==> src/rtl/tactics_turn_ctrl_if.sv <==
// rtl/tactics_turn_ctrl_if.sv - front-end pulses, unit positions and turn status of the tactics turn controller
interface tactics_turn_ctrl_if #(
  parameter int GRID_W     = 20,
  parameter int GRID_H     = 15,
  parameter int NUM_UNITS  = 2,
  parameter int ANIM_TICKS = 16
);
  localparam int XW = $clog2(GRID_W);
  localparam int YW = $clog2(GRID_H);
  localparam int PW = $clog2(GRID_W * GRID_H);
  localparam int AW = $clog2(ANIM_TICKS + 1);

  logic                    anim_tick;
  logic                    left;
  logic                    right;
  logic                    up;
  logic                    down;
  logic                    sel_pulse;
  logic                    end_pulse;
  logic [NUM_UNITS*PW-1:0] unit_pos;
  logic [XW-1:0]           cursor_x;
  logic [YW-1:0]           cursor_y;
  logic [PW-1:0]           cursor_pos;
  logic [1:0]              phase;
  logic [2:0]              active_unit;
  logic [NUM_UNITS*2-1:0]  unit_state;
  logic [NUM_UNITS-1:0]    spent;
  logic                    enemy_state;
  logic [AW-1:0]           anim_count;
  logic [7:0]              round_count;

  modport master (
    output anim_tick, left, right, up, down, sel_pulse, end_pulse, unit_pos,
    input  cursor_x, cursor_y, cursor_pos, phase, active_unit, unit_state,
           spent, enemy_state, anim_count, round_count
  );

  modport slave (
    input  anim_tick, left, right, up, down, sel_pulse, end_pulse, unit_pos,
    output cursor_x, cursor_y, cursor_pos, phase, active_unit, unit_state,
           spent, enemy_state, anim_count, round_count
  );
endinterface

==> src/rtl/tactics_turn_ctrl.sv <==
// rtl/tactics_turn_ctrl.sv - map cursor, per-unit action FSM, enemy phase and round counter
module tactics_turn_ctrl #(
  parameter int GRID_W      = 20,
  parameter int GRID_H      = 15,
  parameter int NUM_UNITS   = 2,
  parameter int ANIM_TICKS  = 16,
  parameter int CURSOR_X0   = 7,
  parameter int CURSOR_Y0   = 7,
  parameter bit CURSOR_WRAP = 1'b0
) (
  input logic               clk,
  input logic               rst,
  tactics_turn_ctrl_if.slave bus
);
  localparam int XW = $clog2(GRID_W);
  localparam int YW = $clog2(GRID_H);
  localparam int PW = $clog2(GRID_W * GRID_H);
  localparam int AW = $clog2(ANIM_TICKS + 1);

  typedef enum logic [1:0] {
    SELECT    = 2'd0,
    ACTION    = 2'd1,
    UNIT_ANIM = 2'd2,
    ENEMY     = 2'd3
  } phase_t;

  localparam logic [1:0] ST_MOVE   = 2'b00;
  localparam logic [1:0] ST_ATTACK = 2'b01;
  localparam logic [1:0] ST_HIT    = 2'b10;
  localparam logic [1:0] ST_IDLE   = 2'b11;

  phase_t                 phase_q, phase_n;
  logic [XW-1:0]          x_q, x_n;
  logic [YW-1:0]          y_q, y_n;
  logic [2:0]             active_q, active_n;
  logic [NUM_UNITS*2-1:0] ustate_q, ustate_n;
  logic [NUM_UNITS-1:0]   spent_q, spent_n;
  logic                   enemy_q, enemy_n;
  logic [AW-1:0]          anim_q, anim_n;
  logic [7:0]             round_q, round_n;

  logic [PW-1:0]          pos;
  logic                   hit;
  logic [2:0]             hit_idx;
  logic                   finish;
  logic [NUM_UNITS-1:0]   spent_fin;
  logic                   last_tick;

  assign pos       = PW'(y_q) * PW'(GRID_W) + PW'(x_q);
  assign last_tick = bus.anim_tick && (anim_q == AW'(ANIM_TICKS - 1));

  always_ff @(posedge clk or posedge rst) begin
    if (rst) begin
      phase_q  <= SELECT;
      x_q      <= XW'(CURSOR_X0);
      y_q      <= YW'(CURSOR_Y0);
      active_q <= '0;
      ustate_q <= '1;
      spent_q  <= '0;
      enemy_q  <= 1'b0;
      anim_q   <= '0;
      round_q  <= '0;
    end else begin
      phase_q  <= phase_n;
      x_q      <= x_n;
      y_q      <= y_n;
      active_q <= active_n;
      ustate_q <= ustate_n;
      spent_q  <= spent_n;
      enemy_q  <= enemy_n;
      anim_q   <= anim_n;
      round_q  <= round_n;
    end
  end

  always_comb begin
    phase_n   = phase_q;
    x_n       = x_q;
    y_n       = y_q;
    active_n  = active_q;
    ustate_n  = ustate_q;
    spent_n   = spent_q;
    enemy_n   = enemy_q;
    anim_n    = anim_q;
    round_n   = round_q;
    hit       = 1'b0;
    hit_idx   = '0;
    finish    = 1'b0;
    spent_fin = spent_q | (NUM_UNITS'(1) << active_q);

    // Descending scan so the lowest-indexed free unit under the cursor wins
    for (int k = NUM_UNITS - 1; k >= 0; k--) begin
      if (!spent_q[k] && (bus.unit_pos[k*PW +: PW] == pos)) begin
        hit     = 1'b1;
        hit_idx = 3'(k);
      end
    end

    if (phase_q == SELECT || phase_q == ACTION) begin
      if (bus.left && !bus.right) begin
        if (x_q == '0) x_n = CURSOR_WRAP ? XW'(GRID_W - 1) : x_q;
        else           x_n = x_q - 1'b1;
      end else if (bus.right && !bus.left) begin
        if (x_q == XW'(GRID_W - 1)) x_n = CURSOR_WRAP ? '0 : x_q;
        else                        x_n = x_q + 1'b1;
      end
      if (bus.up && !bus.down) begin
        if (y_q == '0) y_n = CURSOR_WRAP ? YW'(GRID_H - 1) : y_q;
        else           y_n = y_q - 1'b1;
      end else if (bus.down && !bus.up) begin
        if (y_q == YW'(GRID_H - 1)) y_n = CURSOR_WRAP ? '0 : y_q;
        else                        y_n = y_q + 1'b1;
      end
    end

    case (phase_q)
      SELECT: begin
        if (bus.end_pulse) begin
          phase_n  = ENEMY;
          anim_n   = '0;
          enemy_n  = 1'b1;
          ustate_n = {NUM_UNITS{ST_HIT}};
        end else if (bus.sel_pulse && hit) begin
          phase_n  = ACTION;
          active_n = hit_idx;
          ustate_n[int'(hit_idx)*2 +: 2] = ST_MOVE;
        end
      end
      ACTION: begin
        if (bus.end_pulse) begin
          if (ustate_q[int'(active_q)*2 +: 2] == ST_ATTACK) begin
            phase_n = UNIT_ANIM;
            anim_n  = '0;
          end else begin
            finish = 1'b1;
          end
        end else if (bus.sel_pulse) begin
          ustate_n[int'(active_q)*2 +: 2] =
            (ustate_q[int'(active_q)*2 +: 2] == ST_MOVE) ? ST_ATTACK : ST_MOVE;
        end
      end
      UNIT_ANIM: begin
        if (last_tick)          finish = 1'b1;
        else if (bus.anim_tick) anim_n = anim_q + 1'b1;
      end
      ENEMY: begin
        if (last_tick) begin
          phase_n  = SELECT;
          enemy_n  = 1'b0;
          ustate_n = '1;
          spent_n  = '0;
          anim_n   = '0;
          if (round_q != 8'hFF) round_n = round_q + 1'b1;
        end else if (bus.anim_tick) begin
          anim_n = anim_q + 1'b1;
        end
      end
      default: phase_n = SELECT;
    endcase

    // Unit done: retire it, and hand over to the enemy on the same edge once nobody is left
    if (finish) begin
      ustate_n[int'(active_q)*2 +: 2] = ST_IDLE;
      spent_n = spent_fin;
      anim_n  = '0;
      if (&spent_fin) begin
        phase_n  = ENEMY;
        enemy_n  = 1'b1;
        ustate_n = {NUM_UNITS{ST_HIT}};
      end else begin
        phase_n = SELECT;
      end
    end
  end

  assign bus.cursor_x    = x_q;
  assign bus.cursor_y    = y_q;
  assign bus.cursor_pos  = pos;
  assign bus.phase       = phase_q;
  assign bus.active_unit = active_q;
  assign bus.unit_state  = ustate_q;
  assign bus.spent       = spent_q;
  assign bus.enemy_state = enemy_q;
  assign bus.anim_count  = anim_q;
  assign bus.round_count = round_q;
endmodule
==> src/flat_wrapper.sv <==
// flat-port wrapper written by rule: the top's interface ports become plain ports
module tactics_turn_ctrl_flat 
#(
  parameter int GRID_W      = 20,
  parameter int GRID_H      = 15,
  parameter int NUM_UNITS   = 2,
  parameter int ANIM_TICKS  = 16,
  parameter int CURSOR_X0   = 7,
  parameter int CURSOR_Y0   = 7,
  parameter bit CURSOR_WRAP = 1'b0
)
  (clk, rst, bus_anim_tick, bus_left, bus_right, bus_up, bus_down, bus_sel_pulse, bus_end_pulse, bus_unit_pos, bus_cursor_x, bus_cursor_y, bus_cursor_pos, bus_phase, bus_active_unit, bus_unit_state, bus_spent, bus_enemy_state, bus_anim_count, bus_round_count);
  tactics_turn_ctrl_if #(.GRID_W(GRID_W), .GRID_H(GRID_H), .NUM_UNITS(NUM_UNITS), .ANIM_TICKS(ANIM_TICKS)) bus_i ();
  input logic clk;
  input logic rst;
  input wire logic [$bits(bus_i.anim_tick)-1:0] bus_anim_tick;
  input wire logic [$bits(bus_i.left)-1:0] bus_left;
  input wire logic [$bits(bus_i.right)-1:0] bus_right;
  input wire logic [$bits(bus_i.up)-1:0] bus_up;
  input wire logic [$bits(bus_i.down)-1:0] bus_down;
  input wire logic [$bits(bus_i.sel_pulse)-1:0] bus_sel_pulse;
  input wire logic [$bits(bus_i.end_pulse)-1:0] bus_end_pulse;
  input wire logic [$bits(bus_i.unit_pos)-1:0] bus_unit_pos;
  output wire logic [$bits(bus_i.cursor_x)-1:0] bus_cursor_x;
  output wire logic [$bits(bus_i.cursor_y)-1:0] bus_cursor_y;
  output wire logic [$bits(bus_i.cursor_pos)-1:0] bus_cursor_pos;
  output wire logic [$bits(bus_i.phase)-1:0] bus_phase;
  output wire logic [$bits(bus_i.active_unit)-1:0] bus_active_unit;
  output wire logic [$bits(bus_i.unit_state)-1:0] bus_unit_state;
  output wire logic [$bits(bus_i.spent)-1:0] bus_spent;
  output wire logic [$bits(bus_i.enemy_state)-1:0] bus_enemy_state;
  output wire logic [$bits(bus_i.anim_count)-1:0] bus_anim_count;
  output wire logic [$bits(bus_i.round_count)-1:0] bus_round_count;
  assign bus_i.anim_tick = bus_anim_tick;
  assign bus_i.left = bus_left;
  assign bus_i.right = bus_right;
  assign bus_i.up = bus_up;
  assign bus_i.down = bus_down;
  assign bus_i.sel_pulse = bus_sel_pulse;
  assign bus_i.end_pulse = bus_end_pulse;
  assign bus_i.unit_pos = bus_unit_pos;
  assign bus_cursor_x = bus_i.cursor_x;
  assign bus_cursor_y = bus_i.cursor_y;
  assign bus_cursor_pos = bus_i.cursor_pos;
  assign bus_phase = bus_i.phase;
  assign bus_active_unit = bus_i.active_unit;
  assign bus_unit_state = bus_i.unit_state;
  assign bus_spent = bus_i.spent;
  assign bus_enemy_state = bus_i.enemy_state;
  assign bus_anim_count = bus_i.anim_count;
  assign bus_round_count = bus_i.round_count;
  tactics_turn_ctrl #(.GRID_W(GRID_W), .GRID_H(GRID_H), .NUM_UNITS(NUM_UNITS), .ANIM_TICKS(ANIM_TICKS), .CURSOR_X0(CURSOR_X0), .CURSOR_Y0(CURSOR_Y0), .CURSOR_WRAP(CURSOR_WRAP)) u_core (.clk(clk), .rst(rst), .bus(bus_i));
endmodule
==> config.mk <==
export PLATFORM = asap7
export DESIGN_NAME = tactics_turn_ctrl_flat
export DESIGN_NICKNAME = d
export VERILOG_FILES = /design/src/rtl/tactics_turn_ctrl_if.sv /design/src/rtl/tactics_turn_ctrl.sv /design/src/flat_wrapper.sv
export SDC_FILE = /design/constraint.sdc
export NUM_CORES = 1
export LEC_CHECK = 0
export ABC_AREA = 1
export BUFFER_PORTS_ARGS = -buffer_cell BUFx2_ASAP7_75t_R
export CORE_MARGIN = 1.5
export CORE_UTILIZATION = 57
export CORNER = BC
export CTS_CLUSTER_SIZE = 8
export DETAILED_ROUTE_END_ITERATION = 8
export PLACE_DENSITY = 0.81
export SYNTH_ARGS = -nofsm -noshare
export SYNTH_HDL_FRONTEND = slang
export SYNTH_SLANG_ARGS = --single-unit
export TNS_END_PERCENT = 20
==> constraint.sdc <==
# times in ps, capacitances in fF
create_clock -name clk -period 430 [get_ports clk]
set_input_delay 21.5 -clock clk [delete_from_list [all_inputs] [get_ports clk]]
set_output_delay 21.5 -clock clk [all_outputs]
set_load 5 [all_outputs]
# [Word level (Yosys, flattened, before mapping)]
# Cells that the tools add are included.
[word_totals] ff_bits=34 inputBits=27 elab_cells=131
[classes] n_addsub=9 n_mul=1 n_eq_ne=20 shifts=7 mux=51 bitwise_logic=2 n_reduce_logical=32
[op_table] operator="$shift A2 B33 Y4 const A" count=2
[op_table] operator="$shiftx A2 B33 Y4 const A" count=2
[op_table] operator="$mux W5" count=11
[op_table] operator="$mux W4" count=11
[op_table] operator="$neg A2 Y33" count=1
[op_table] operator="$neg A4 Y33" count=1
[op_table] operator="$shiftx A2 B33 Y4" count=1
[op_table] operator="$pmux W5 S4" count=1
[op_table] operator="$eq A9 B9 Y1" count=2
[op_table] operator="$mux W2" count=9
[op_table] operator="$bwmux W4" count=3
[op_table] operator="$mux W1" count=12
[op_table] operator="$ne A3 B2 Y1 const B" count=4
[op_table] operator="$pmux W4 S3" count=1
[op_table] operator="$reduce_and A4 Y1" count=3
[op_table] operator="$add A5 B1 Y5 const B" count=2
[op_table] operator="$add A9 B5 Y9" count=1
[op_table] operator="$add A8 B1 Y8 const B" count=1
[op_table] operator="$logic_and A1 B1 Y1" count=8
[op_table] operator="$ne A8 B8 Y1 const B" count=1
[op_table] operator="$reduce_bool A2 Y1" count=4
[op_table] operator="$mul A4 B3 Y7 const B" count=1
[op_table] operator="$logic_not A1 Y1" count=6
[op_table] operator="$pmux W2 S3" count=1
[op_table] operator="other kinds (25)" count=33

# [Longest topological paths before layout]
# Gate-level depths: netlist of run 1.
[logic_depth] ltp_word=15 ltp_mapped=17 mapped_depth_nobuf=15

# [Worst setup path after synthesis of run 1]
# Ideal clock, no wire load.
[synth_path] path_kind="register to register" startpoint="register u_core.y_q[1], in the netlist u_core.bus.cursor_y[1]" endpoint="register u_core.active_q[0], in the netlist u_core.bus.active_unit[0]" t_arrival_ps=338.8 slack_ps=76.2 stages_incl_launch_ff=16 n_path_buf=2 path_cell_list="DFFASRHQNx1 BUFx6f INVx1 FAx1 INVx1 FAx1 BUFx4f INVx2 AND5x2 INVx2 NAND2x1 XNOR2x2 NAND3x2 OAI21x1 AND2x2 OAI21x1"
[synth_via] elab_chain_len=8 elab_cells_between_ends=12 classes_between="1 x add/sub; 1 x mul; 2 x eq/ne; 4 x mux; 4 x reduce/logical"
[synth_lines] item="from (decl)" line_no="tactics_turn_ctrl.sv:34" rtl="logic [YW-1:0] y_q, y_n;"
[synth_lines] item="from (signal assigned)" line_no="tactics_turn_ctrl.sv:56" rtl="y_q <= YW'(CURSOR_Y0);"
[synth_lines] item="from (signal assigned)" line_no="tactics_turn_ctrl.sv:66" rtl="y_q <= y_n;"
[synth_lines] item="$mul A4 B3 Y7 (*)" line_no="tactics_turn_ctrl.sv:49" rtl="assign pos = PW'(y_q) * PW'(GRID_W) + PW'(x_q);"
[synth_lines] item="$add A9 B5 Y9 (*)" line_no="tactics_turn_ctrl.sv:49"
[synth_lines] item="named net bus_cursor_pos[8]" line_no="flat_wrapper.sv:26" rtl="output wire logic [$bits(bus_i.cursor_pos)-1:0] bus_cursor_pos;"
[synth_lines] item="$eq A9 B9 Y1" line_no="tactics_turn_ctrl.sv:93" rtl="if (!spent_q[k] && (bus.unit_pos[k*PW +: PW] == pos)) begin"
[synth_lines] item="$logic_and A1 B1 Y1" line_no="tactics_turn_ctrl.sv:93"
[synth_lines] item="$mux W1 (2 in a row)" line_no="tactics_turn_ctrl.sv:93"
[synth_lines] item="$logic_and A1 B1 Y1" line_no="tactics_turn_ctrl.sv:123" rtl="end else if (bus.sel_pulse && hit) begin"
[synth_lines] item="$reduce_and A3 Y1 (no source line)"
[synth_lines] item="to (signal assigned)" line_no="tactics_turn_ctrl.sv:67" rtl="active_q <= active_n;"
[synth_lines] item="to (decl)" line_no="tactics_turn_ctrl.sv:35" rtl="logic [2:0] active_q, active_n;"
# The timed path passes the listed nets; every way through them passes the cells marked *.
# A chain may end at the register's enable or synchronous reset.

# [Worst setup path after layout of run 1]
[layout_path] startpoint="register u_core.y_q[1], in the netlist u_core.bus.cursor_y[1]" endpoint="register u_core.active_q[0], in the netlist u_core.bus.active_unit[0]"
[layout_via] elab_chain_len=8 elab_cells_between_ends=12 classes_between="1 x add/sub; 1 x mul; 2 x eq/ne; 4 x mux; 4 x reduce/logical"
[layout_lines] item="$mul A4 B3 Y7 (*)" line_no="tactics_turn_ctrl.sv:49"
[layout_lines] item="$add A9 B5 Y9 (*)" line_no="tactics_turn_ctrl.sv:49"
[layout_lines] item="$eq A9 B9 Y1" line_no="tactics_turn_ctrl.sv:93"
[layout_lines] item="$logic_and A1 B1 Y1" line_no="tactics_turn_ctrl.sv:93"
[layout_lines] item="$mux W1 (2 in a row)" line_no="tactics_turn_ctrl.sv:93"
[layout_lines] item="$logic_and A1 B1 Y1" line_no="tactics_turn_ctrl.sv:123"
[layout_lines] item="$reduce_and A3 Y1 (no source line)"
# Mark *: on every way between the ends. The rest lies on a longest branch, timed or not.

==> results of run 1 <==
[tightest hold or removal path, stage by stage]
cell and delay [ps]:
BUFx2 16, AO21x1 16, AOI21x1 7
[per-layer routing]
metal,up-vias,global-route usage [%]
M1,1284,-
M7,-,0
M2,1727,17.7
M6,0,0
M4,35,2.76
M5,0,1.45
M3,193,16.2
[power breakdown]
part | internal (mW) | switching, mW | total [mW]
registers | 0.159 | 0.0650 | 0.224
clock network | 0.0291 | 0.0422 | 0.0713
logic | 0.395 | 0.602 | 0.996
[sequential cells by signal (all words and copies together), names as in the netlist]
register	flops
u_core.bus.anim_count	5
u_core.bus.round_count	8
u_core.bus.unit_state	4
u_core.bus.spent	2
u_core.bus.phase	2
u_core.bus.cursor_y	4
u_core.bus.enemy_state	1
u_core.bus.active_unit	1
u_core.bus.cursor_x	5
[kinds of logic (layout without fill, tap and decap cells)]
kind of cell               Yosys count  after routing  share of synthesized area [%]
and+or+nand+nor                    126            126                           29.4
buffers and inverters               92            152                           11.8
AOI/OAI and AO/OA                   82             82                           19.5
DFF                                 32             32                           27.0
xor gates and xnor gates            29             29                           10.3
adders and majority gates            4              4                           1.81
other                                2             34                          0.194
[worst paths after layout]
kind | slack [ps] | startpoint | end
worst max register to register | 65 | u_core.bus.cursor_y[1]$_DFFE_PP1P_ | u_core.bus.active_unit[0]$_DFFE_PP0P_
worst min register to register | 38 | u_core.bus.round_count[7]$_DFFE_PP0P_ | u_core.bus.round_count[7]$_DFFE_PP0P_
worst max-delay path | 65 | u_core.bus.cursor_y[1]$_DFFE_PP1P_ | u_core.bus.active_unit[0]$_DFFE_PP0P_
worst min-delay path | 10 | bus_sel_pulse | u_core.bus.unit_state[0]$_DFF_PP1_
min in group asynchronous | 32 | rst | u_core.bus.round_count[2]$_DFFE_PP0P_
max in group asynchronous | 320 | rst | u_core.bus.unit_state[0]$_DFF_PP1_
[placed cells by master, fill, tap and decap left out, drive strengths merged]
master / synthesis / final
AO32: 4 / 4
AND2: 13 / 13
OR5: 3 / 3
OR3: 3 / 3
XOR2: 25 / 25
TIELO: 1 / 2
NAND2: 37 / 37
NOR2: 41 / 41
OR4: 1 / 1
OA211: 1 / 1
AND4: 2 / 2
OA21: 16 / 16
BUF: 17 / 75
FA: 4 / 4
AOI21: 15 / 15
AOI22: 2 / 2
INV: 75 / 77
AND3: 13 / 13
OAI21: 22 / 22
NAND3: 9 / 9
AO21: 22 / 22
TIEHI: 1 / 32
AND5: 2 / 2
XNOR2: 4 / 4
DFFASRHQN: 32 / 32
NOR3: 2 / 2
[through the flow]
| step | hold WS, ps | area [um^2] | std cells | util, % |
|---|---|---|---|---|
| 3_3_place_gp | 37.4 | 51.5 | 515 | 67.2 |
| 6_report | 10.2 | 52.2 | 523 | 68.2 |
| 2_1_floorplan | 30.4 | 46.4 | 399 | - |
| 3_5_place_dp | 37.4 | 51.5 | 515 | 67.2 |
| 4_1_cts | 9.60 | 52.2 | 523 | 68.2 |
| 5_1_grt | 9.18 | 52.2 | 523 | 68.2 |
[cell type report]
cell class / instances / area, um^2 / share of cell area, %
repair buffers: 69 / 5.06 / 9.70
clock inverters: 2 / 0.175 / 0.335
tie cells: 34 / 1.49 / 2.85
clock buffers: 6 / 0.539 / 1.03
well taps: 64 / 1.87 / 3.58
flip-flops and latches: 32 / 12.1 / 23.3
multi-input cells: 241 / 27.5 / 52.6
inverters: 75 / 3.46 / 6.62
==> run metrics, run 1 <==
status finished clean; CTS buffer count 5; CP Capture Type register; skew final 3.84 ps; # setup viols final 0; first-pass GRT wire length 1.44 mm; Worst-path clk slew 23 ps; CP top delay family adder cells; Highest Signal Layer M5; CP Data Arrival Time 391 ps; number of cell rows 32; gr ovfl total 0; Root Driver BUFx2; VDD IR max 0.00704 V; post-synth top area share 27.0%; Buffers on Ports 67; RePlAce Congestion between 0.5 and 0.6; Critical Path Stages 13; startpoint types register; Vias 3239; slowest cell delay on critical path 70 ps; drt total wl slightly below 900 um; area grow syn2layout 15.9%; Cell Chain, Critical Path INVx1 > FAx1 > INVx1 > FAx1 > XOR2x2 > NAND3x1 > NOR3x1 > OAI21x1 > NOR2x2 > NAND3x2 > OAI21x1 > AND2x2 > OAI21x1; Slew headroom 31.5%; most used cell, CP OAI21x1; Pleak between 20 and 30 nW; largest net degree at the start of global routing 33; Total GRT Usage under 10%; count of pins over their slew limit 0; Crit Path Max Fanout 9; io pins 70; post-synth cell types 38; Area contributors post-synth DFFASRHQNx1 (27%), XOR2x2 (8.9%), NOR2x1 (6.8%); Mapped Cells 367; Fillers 446; top-count cell post-synth INVx1; antenna-violating nets left 0; area leader, netlist DFFASRHQNx1; Period minus WS final around 360 ps; share of layout cells above drive strength 1 34.9%; setup TNS 0 ps; Final period util between 80% and 90%; hold depth 3; most frequent cells after synthesis INVx1 (67), NOR2x1 (35), DFFASRHQNx1 (32), NAND2x1 (32), XOR2x2 (25); Post-CTS Setup Inserts 0; Max clock buf depth 2; RSZ-0062 raised after global routing no; FMAX 2740 MHz; Hold Buf Count CTS 0; Die ar. roughly 140 um^2; final hold viol count 0; Synth Warn # 1; antenna cell count 0; clock sink count 32; Max-cap violations 0; Crit path buffers/inverters 2; vias per cell roughly 6.2; WL/cell about 1.7 um; detailed placer's ending HPWL 747 um; CP Data Required Time approximately 460 ps; Worst-Skew Late Latency 38 ps; pre-CTS setup slack 64.9 ps; sequential share of the synthesized area 27.0%; 1st-iter DRT viols 66; cell count of the worst reg-to-reg path 13; core area 76.5 um^2; Synth Flop Type DFFASRHQNx1; vias in the first global route 3060; ys async rst share 100%; wire length on M2 309 um; Crit Path Class reg -> reg; Initial Util 58.8%; worst-margin pin slew 219 ps; Final nets between 400 and 500; synthesized cell area 45.0 um^2; Pre-antenna DRT Iters 2; M3 wire len 447 um; Synth Register Bits 32; PwrDens approximately 25000 nW/um^2; CTS H-tree depth 2; Hold/Removal Path Class in -> reg; Total Power 1.29 mW; Avg Cell Area, Syn 0.123 um^2; DIE WIDTH 11.9 um; M4 Routed Length 106 um; slowest stage cell, crit path FAx1; Worst Setup Slack, final 65.2 ps; Die H 11.9 um; # resized after CTS 0; DRC viols 0; CTS tree built
Power figures use the tool's default switching activity.
==> inputs of run 2 (changes only) <==
--- a/config.mk
+++ b/config.mk
@@ -8,11 +8,11 @@
 export ABC_AREA = 1
 export BUFFER_PORTS_ARGS = -buffer_cell BUFx2_ASAP7_75t_R
 export CORE_MARGIN = 1.5
-export CORE_UTILIZATION = 57
+export CORE_UTILIZATION = 51
 export CORNER = BC
 export CTS_CLUSTER_SIZE = 8
 export DETAILED_ROUTE_END_ITERATION = 8
-export PLACE_DENSITY = 0.81
+export PLACE_DENSITY = 0.77
 export SYNTH_ARGS = -nofsm -noshare
 export SYNTH_HDL_FRONTEND = slang
 export SYNTH_SLANG_ARGS = --single-unit
==> constraint.sdc (replaced) <==
# times in ps, capacitances in fF
create_clock -name clk -period 330 [get_ports clk]
set_input_delay 16.5 -clock clk [delete_from_list [all_inputs] [get_ports clk]]
set_output_delay 16.5 -clock clk [all_outputs]
set_load 5 [all_outputs]
==> run 2 against run 1 <==
Against the previous run:
- fmax is 21% higher
- non-clock buffer count is 9 higher
- largest cell class unchanged
- total power is 34% higher
- sequential share of layout area is 0.44 points lower
- worst setup slack worse by 38 ps
- first-iteration DRC count is 33% lower
- global-route usage is 0.43 points lower
- die area is 8.7% higher
- cell count is 2.5% higher
- critical endpoint unchanged
- critical path depth is 1 higher
==> run metrics, run 2 (same netlist as run 1, synthesis figures left out) <==
status finished clean; antenna cell count 0 (unchanged); most common cell after layout, fill and taps aside BUFx2; most frequent cells in the layout BUFx2 (74), INVx1 (65), NOR2x1 (35); Final period util 91.6% (+6.8 points); Crit Path Class reg -> reg; GRT Max-Usage Layer M2; Pre-antenna DRT Iters 4 (+2); Buffers on Ports 67 (unchanged); share of layout cells above drive strength 1 36.8% (+1.9 points); Slew headroom 64.6% (+33 points); drt total wl 900 um (+1.5%); core area 85.8 um^2 (+12%); CP Data Arrival Time 326 ps (-64 ps); gr ovfl total 0 (unchanged); # resized after CTS 0 (unchanged); WL/cell 1.68 um (-1.0%); setup TNS 0 ps (unchanged); vias per cell 6.07 (-1.9%); FMAX 3310 MHz (+21%); global routing usage on M2 16.6% (-1.1 points); M3 global-route usage 15.8% (-0.36 points); RePlAce Congestion 0.546 (-3.4%); Fillers 533 (+20%); Crit Path Max Fanout 4 (-5); CP Data Required Time 354 ps (-102 ps); Max clock buf depth 2 (unchanged); VDD IR max 0.0118 V (+67%); Layout Utilization 62.0% (-6.2 points); vias in the first global route 3249 (+6.2%); area grow syn2layout 18.2%; RSZ-0062 raised after global routing no; antenna-violating nets left 0 (unchanged); largest net degree at the start of global routing 19 (-42%); Worst-Skew Late Latency 38 ps (about the same); 1st-iter DRT viols 44 (-33%); Total Power 1.73 mW (+34%); Final nets 498 (+1.8%); startpoint types register; Storage cell area 12.1 um^2 (unchanged); worst-margin pin slew 113 ps (-106 ps); CTS buffer count 5 (unchanged); PwrDens 32500 nW/um^2 (+31%); Worst-path clk slew 23 ps (about the same); footprint of the multi-input gates 27.5 um^2 (+0.21%); CP Capture Type register; CTS H-tree depth 2 (unchanged); io pins 70 (unchanged); Root Driver BUFx2; Period minus WS final 302 ps (-62.4 ps); Total GRT Usage 7.41% (-0.43 points); Max-cap violations 0 (unchanged); DRC viols 0 (unchanged); Vias 3256 (+0.52%); max reg flops 8 (unchanged); Die H 12.4 um (+4.3%); skew final 2.93 ps (-0.908 ps); GR Layer Usage M4 1.94% (-0.82 points); DIE WIDTH 12.4 um (+4.3%); count of pins over their slew limit 0 (unchanged); detailed placer's ending HPWL 766 um (+2.5%); number of cell rows 34 (+6.3%); final hold viol count 0 (unchanged); Die ar. 154 um^2 (+8.7%); Hold/Removal Path Class in -> reg; Initial Util 52.5% (-6.3 points); first-pass GRT wire length 1.50 mm (+4.4%); Pleak 30.6 nW (+2.4%); # setup viols final 0 (unchanged); CTS tree built; clock sink count 32 (unchanged)
==> run 2: power by group <==
group / switching [mW] / total (mW) / internal, mW
logic: 0.818 / 1.36 / 0.547
registers: 0.0562 / 0.263 / 0.207
clock network: 0.0517 / 0.0979 / 0.0462
==> run 2: stage by stage <==
stage	instance area, um^2	setup slack [ps]	instances	hold slack (ps)
global placement	52.3	19.5	526	37.3
finish	53.2	27.6	536	5.33
detailed placement	52.3	8.04	526	37.4
global route	53.2	15.9	536	5.43
CTS	53.0	3.95	534	0.0665
floorplan	46.5	3.23	399	25.4
==> run 2: worst max-delay path: stages (launching register included) <==
cell and delay [ps]:
DFFASRHQNx1 50, INVx2 16, FAx1 17, INVx1 14, FAx1 39, BUFx3 20
AND2x2 17, OR3x1 13, NOR3x1 16, NAND3x2 18, NOR2x2 13, NAND3x2 14
OAI21x1 13, AND2x2 18, OAI21x1 8
==> run 2: per-layer routing <==
layer / share of wire [%] / wire (um)
M4: 8.3 / 75
M7: 0 / 0
M5: 2.9 / 26
M6: 0 / 0
M3: 51 / 455
M2: 38 / 342
==> run 2: layout make-up <==
| cell class | instances | share of cell area (%) |
|---|---|---|
| Multi-Input combinational cell | 241 | 51.7 |
| Sequential cell | 32 | 22.8 |
| Timing Repair Buffer | 78 | 11.0 |
| Inverter | 75 | 6.55 |
| Tap cell | 68 | 3.73 |
| Tie cell | 34 | 2.80 |
| Clock buffer | 7 | 1.26 |
| Clock inverter | 1 | 0.137 |
==> run 2: repair_timing <==
action,CTS,global route
hold buffers,0,1
hold endpoints to repair,0,1
setup buffers,0,1
setup endpoints to repair,0,4
==> run 2: path summary, 6_finish.rpt <==
path                                                  startpoint                                    end  slack, ps  cells after the start
min in group asynchronous                                    rst     u_core.bus.cursor_y[3]$_DFFE_PP0P_         10                      3
max in group asynchronous                                    rst     u_core.bus.unit_state[3]$_DFF_PP1_        240                      4
hold reg to reg            u_core.bus.round_count[7]$_DFFE_PP0P_  u_core.bus.round_count[7]$_DFFE_PP0P_         38                      1
setup / recovery              u_core.bus.cursor_x[3]$_DFFE_PP0P_  u_core.bus.active_unit[0]$_DFFE_PP0P_         28                     14
hold / removal                                     bus_sel_pulse     u_core.bus.unit_state[2]$_DFF_PP1_          5                      4
setup reg to reg              u_core.bus.cursor_x[3]$_DFFE_PP0P_  u_core.bus.active_unit[0]$_DFFE_PP0P_         28                     14
==> inputs of run 3 (changes only) <==
--- a/config.mk
+++ b/config.mk
@@ -5,14 +5,13 @@
 export SDC_FILE = /design/constraint.sdc
 export NUM_CORES = 1
 export LEC_CHECK = 0
-export ABC_AREA = 1
 export BUFFER_PORTS_ARGS = -buffer_cell BUFx2_ASAP7_75t_R
 export CORE_MARGIN = 1.5
-export CORE_UTILIZATION = 51
+export CORE_UTILIZATION = 49
 export CORNER = BC
 export CTS_CLUSTER_SIZE = 8
 export DETAILED_ROUTE_END_ITERATION = 8
-export PLACE_DENSITY = 0.77
+export PLACE_DENSITY = 0.75
 export SYNTH_ARGS = -nofsm -noshare
 export SYNTH_HDL_FRONTEND = slang
 export SYNTH_SLANG_ARGS = --single-unit
==> run 3 against run 2 <==
Against the previous run:
- worst setup slack got worse by 20 ps
- sequential power rose by 11%
- combinational power fell by 22%
- fmax fell by 6.2%
- worst hold slack got worse by 0.44 ps
==> run metrics, run 3 <==
Highest Signal Layer M5; Mapped Cells 302 (-18%); ys async rst share 100% (unchanged); Worst-path clk slew 23 ps (about the same); Area contributors post-synth DFFASRHQNx1 (31%), XNOR2x2 (9.4%), INVx1 (4.6%); Buffers on Ports 67 (unchanged); Die H 11.9 um (-3.6%); hold depth 3 (-1); Root Driver BUFx2; CTS H-tree depth 2 (unchanged); Worst-Skew Late Latency 38 ps (about the same); Final nets 437 (-12%); DP Area 46.7 um^2 (-11%); Hold Buf Count CTS 0 (unchanged); final hold viol count 0 (unchanged); CTS buffer count 5 (unchanged); first-pass GRT wire length 1.37 mm (-8.5%); vias per cell 6.48 (+6.7%); drt total wl 841 um (-6.6%); Pleak 29.3 nW (-4.2%); VDD IR max 0.00644 V (-45%); # setup viols final 0 (unchanged); post-synth top area share 31.0% (+4.0 points); Placed Cells 459 (-13%); Synth Flop Type DFFASRHQNx1; Initial Util 50.9% (-1.6 points); Crit Path Class reg -> reg; Crit Path Max Fanout 3 (-1); Synth Register Bits 32 (unchanged); largest net degree at the start of global routing 25 (+6); Total GRT Usage 7.47% (+0.058 points); status finished clean; setup TNS 0 ps (unchanged); Total Power 1.45 mW (-16%); RSZ-0062 raised after global routing yes; pre-CTS setup slack 1.19 ps (-6.85 ps); most frequent cells after synthesis INVx1 (41), DFFASRHQNx1 (32), XNOR2x2 (23), AO21x1 (18), AND3x1 (15); WL/cell 1.79 um (+6.6%); PwrDens 30300 nW/um^2 (-6.6%); Period minus WS final 322 ps (+19.9 ps); RePlAce Congestion 0.562 (+3.1%); Worst Setup Slack, final 7.70 ps (-19.9 ps); skew final 3.52 ps (+0.587 ps); Layout Utilization 62.0% (about the same); io pins 70 (unchanged); gr ovfl total 0 (unchanged); Max-cap violations 0 (unchanged); synthesized cell area 39.2 um^2 (-13%); vias in the first global route 2902 (-11%); M3 wire len 415 um (-8.8%); count of pins over their slew limit 0 (unchanged); area grow syn2layout 21.9%; area leader, netlist DFFASRHQNx1; clock sink count 32 (unchanged); CTS tree built; Vias 3047 (-6.4%); sequential share of the synthesized area 31.0% (+4.0 points); antenna-violating nets left 0 (unchanged); cell area after layout 47.8 um^2 (-10%); Fillers 434 (-19%); Slew headroom 43.9% (-21 points); number of cell rows 32 (-5.9%); Final Non-Filler Cells 470 (-12%); CP Data Arrival Time 345 ps (+19 ps); CP Capture Type register; M4 Routed Length 103 um (+37%); worst-margin pin slew 179 ps (+66.1 ps); share of layout cells above drive strength 1 42.6% (+5.9 points); top-count cell post-synth INVx1; max reg flops 8 (unchanged); Hold/Removal Path Class in -> reg; Pre-antenna DRT Iters 3 (-1); antenna cell count 0 (unchanged); Synth Warn # 1 (unchanged); DIE WIDTH 11.9 um (-3.6%); detailed placer's ending HPWL 686 um (-10%); FMAX 3100 MHz (-6.2%); most common cell after layout, fill and taps aside BUFx2; core area 77.0 um^2 (-10%); Avg Cell Area, Syn 0.130 um^2 (+5.8%); Final period util 97.7% (+6.0 points); post-synth cell types 41 (+7.9%); Min Hold Slack 4.89 ps (-0.436 ps); DRC viols 0 (unchanged); cell count of the worst reg-to-reg path 12 (-2); CP Data Required Time 353 ps (about the same); most frequent cells in the layout BUFx2 (73), INVx1 (40), DFFASRHQNx1 (32), TIEHIx1 (32), XNOR2x2 (23); 1st-iter DRT viols 114 (+160%); wire length on M2 291 um (-15%); Die ar. 143 um^2 (-7.1%); startpoint types register; Max clock buf depth 2 (unchanged)
-- run 3: logic make-up after synthesis --
family | Yosys count | synth area share, %
AO/OA/AOI/OAI | 60 | 16.9
XOR/XNOR | 33 | 13.6
adder cells (fa/ha/maj) | 6 | 2.75
buffers and inverters | 65 | 9.75
flip-flops | 32 | 31.0
other | 2 | 0.223
AND/OR/NAND/NOR | 104 | 25.9
-- run 3: metal layers --
metal,track usage [%],vias to the layer above
M3,15.3,197
M5,2.06,0
M6,0,0
M4,3.32,39
M7,0,-
M1,-,1177
M2,15.7,1634
-- run 3: worst paths after layout --
| check | endpoint | slack (ps) | startpoint |
|---|---|---|---|
| min in group asynchronous | u_core.bus.cursor_y[3]$_DFFE_PP0P_ | 22 | rst |
| setup reg to reg | u_core.bus.active_unit[0]$_DFFE_PP0P_ | 8 | u_core.bus.cursor_y[0]$_DFFE_PP1P_ |
| setup / recovery | u_core.bus.active_unit[0]$_DFFE_PP0P_ | 8 | u_core.bus.cursor_y[0]$_DFFE_PP1P_ |
| max in group asynchronous | u_core.bus.active_unit[0]$_DFFE_PP0P_ | 239 | rst |
| hold / removal | u_core.bus.anim_count[0]$_DFFE_PP0P_ | 5 | bus_anim_tick |
| hold reg to reg | u_core.bus.round_count[7]$_DFFE_PP0P_ | 43 | u_core.bus.round_count[7]$_DFFE_PP0P_ |
-- run 3: worst max-delay path, cell delays in order (launching register included) --
cell and delay, ps:
DFFASRHQNx1 55, NOR2x2 12, FAx1 16, INVx1 14, FAx1 38, BUFx3 20, XNOR2x2 24, OR5x1 25
OR5x1 26, AO21x1 19, OR3x2 27, OR3x1 24, OAI21x1 6
-- run 3: cell type report --
type | count | area, um^2 | area share (%)
Multi-Input combinational cell | 203 | 23.2 | 48.6
Tap cell | 64 | 1.87 | 3.91
Sequential cell | 32 | 12.1 | 25.4
Inverter | 48 | 2.22 | 4.64
Timing Repair Buffer | 82 | 6.20 | 13.0
Tie cell | 34 | 1.49 | 3.11
Clock buffer | 7 | 0.671 | 1.40
-- run 3: what timing repair did --
item                       4_1_cts  5_1_grt
setup endpoints to repair        1        1
setup buffers                    2        2
pin swaps                        1        5
gates resized for setup          0        0
-- run 3: power breakdown --
| part | leakage, nW | internal (mW) | switching (mW) |
|---|---|---|---|
| sequential | 3.86 | 0.215 | 0.0760 |
| clock | 0.489 | 0.0447 | 0.0499 |
| combinational | 25.0 | 0.504 | 0.558 |
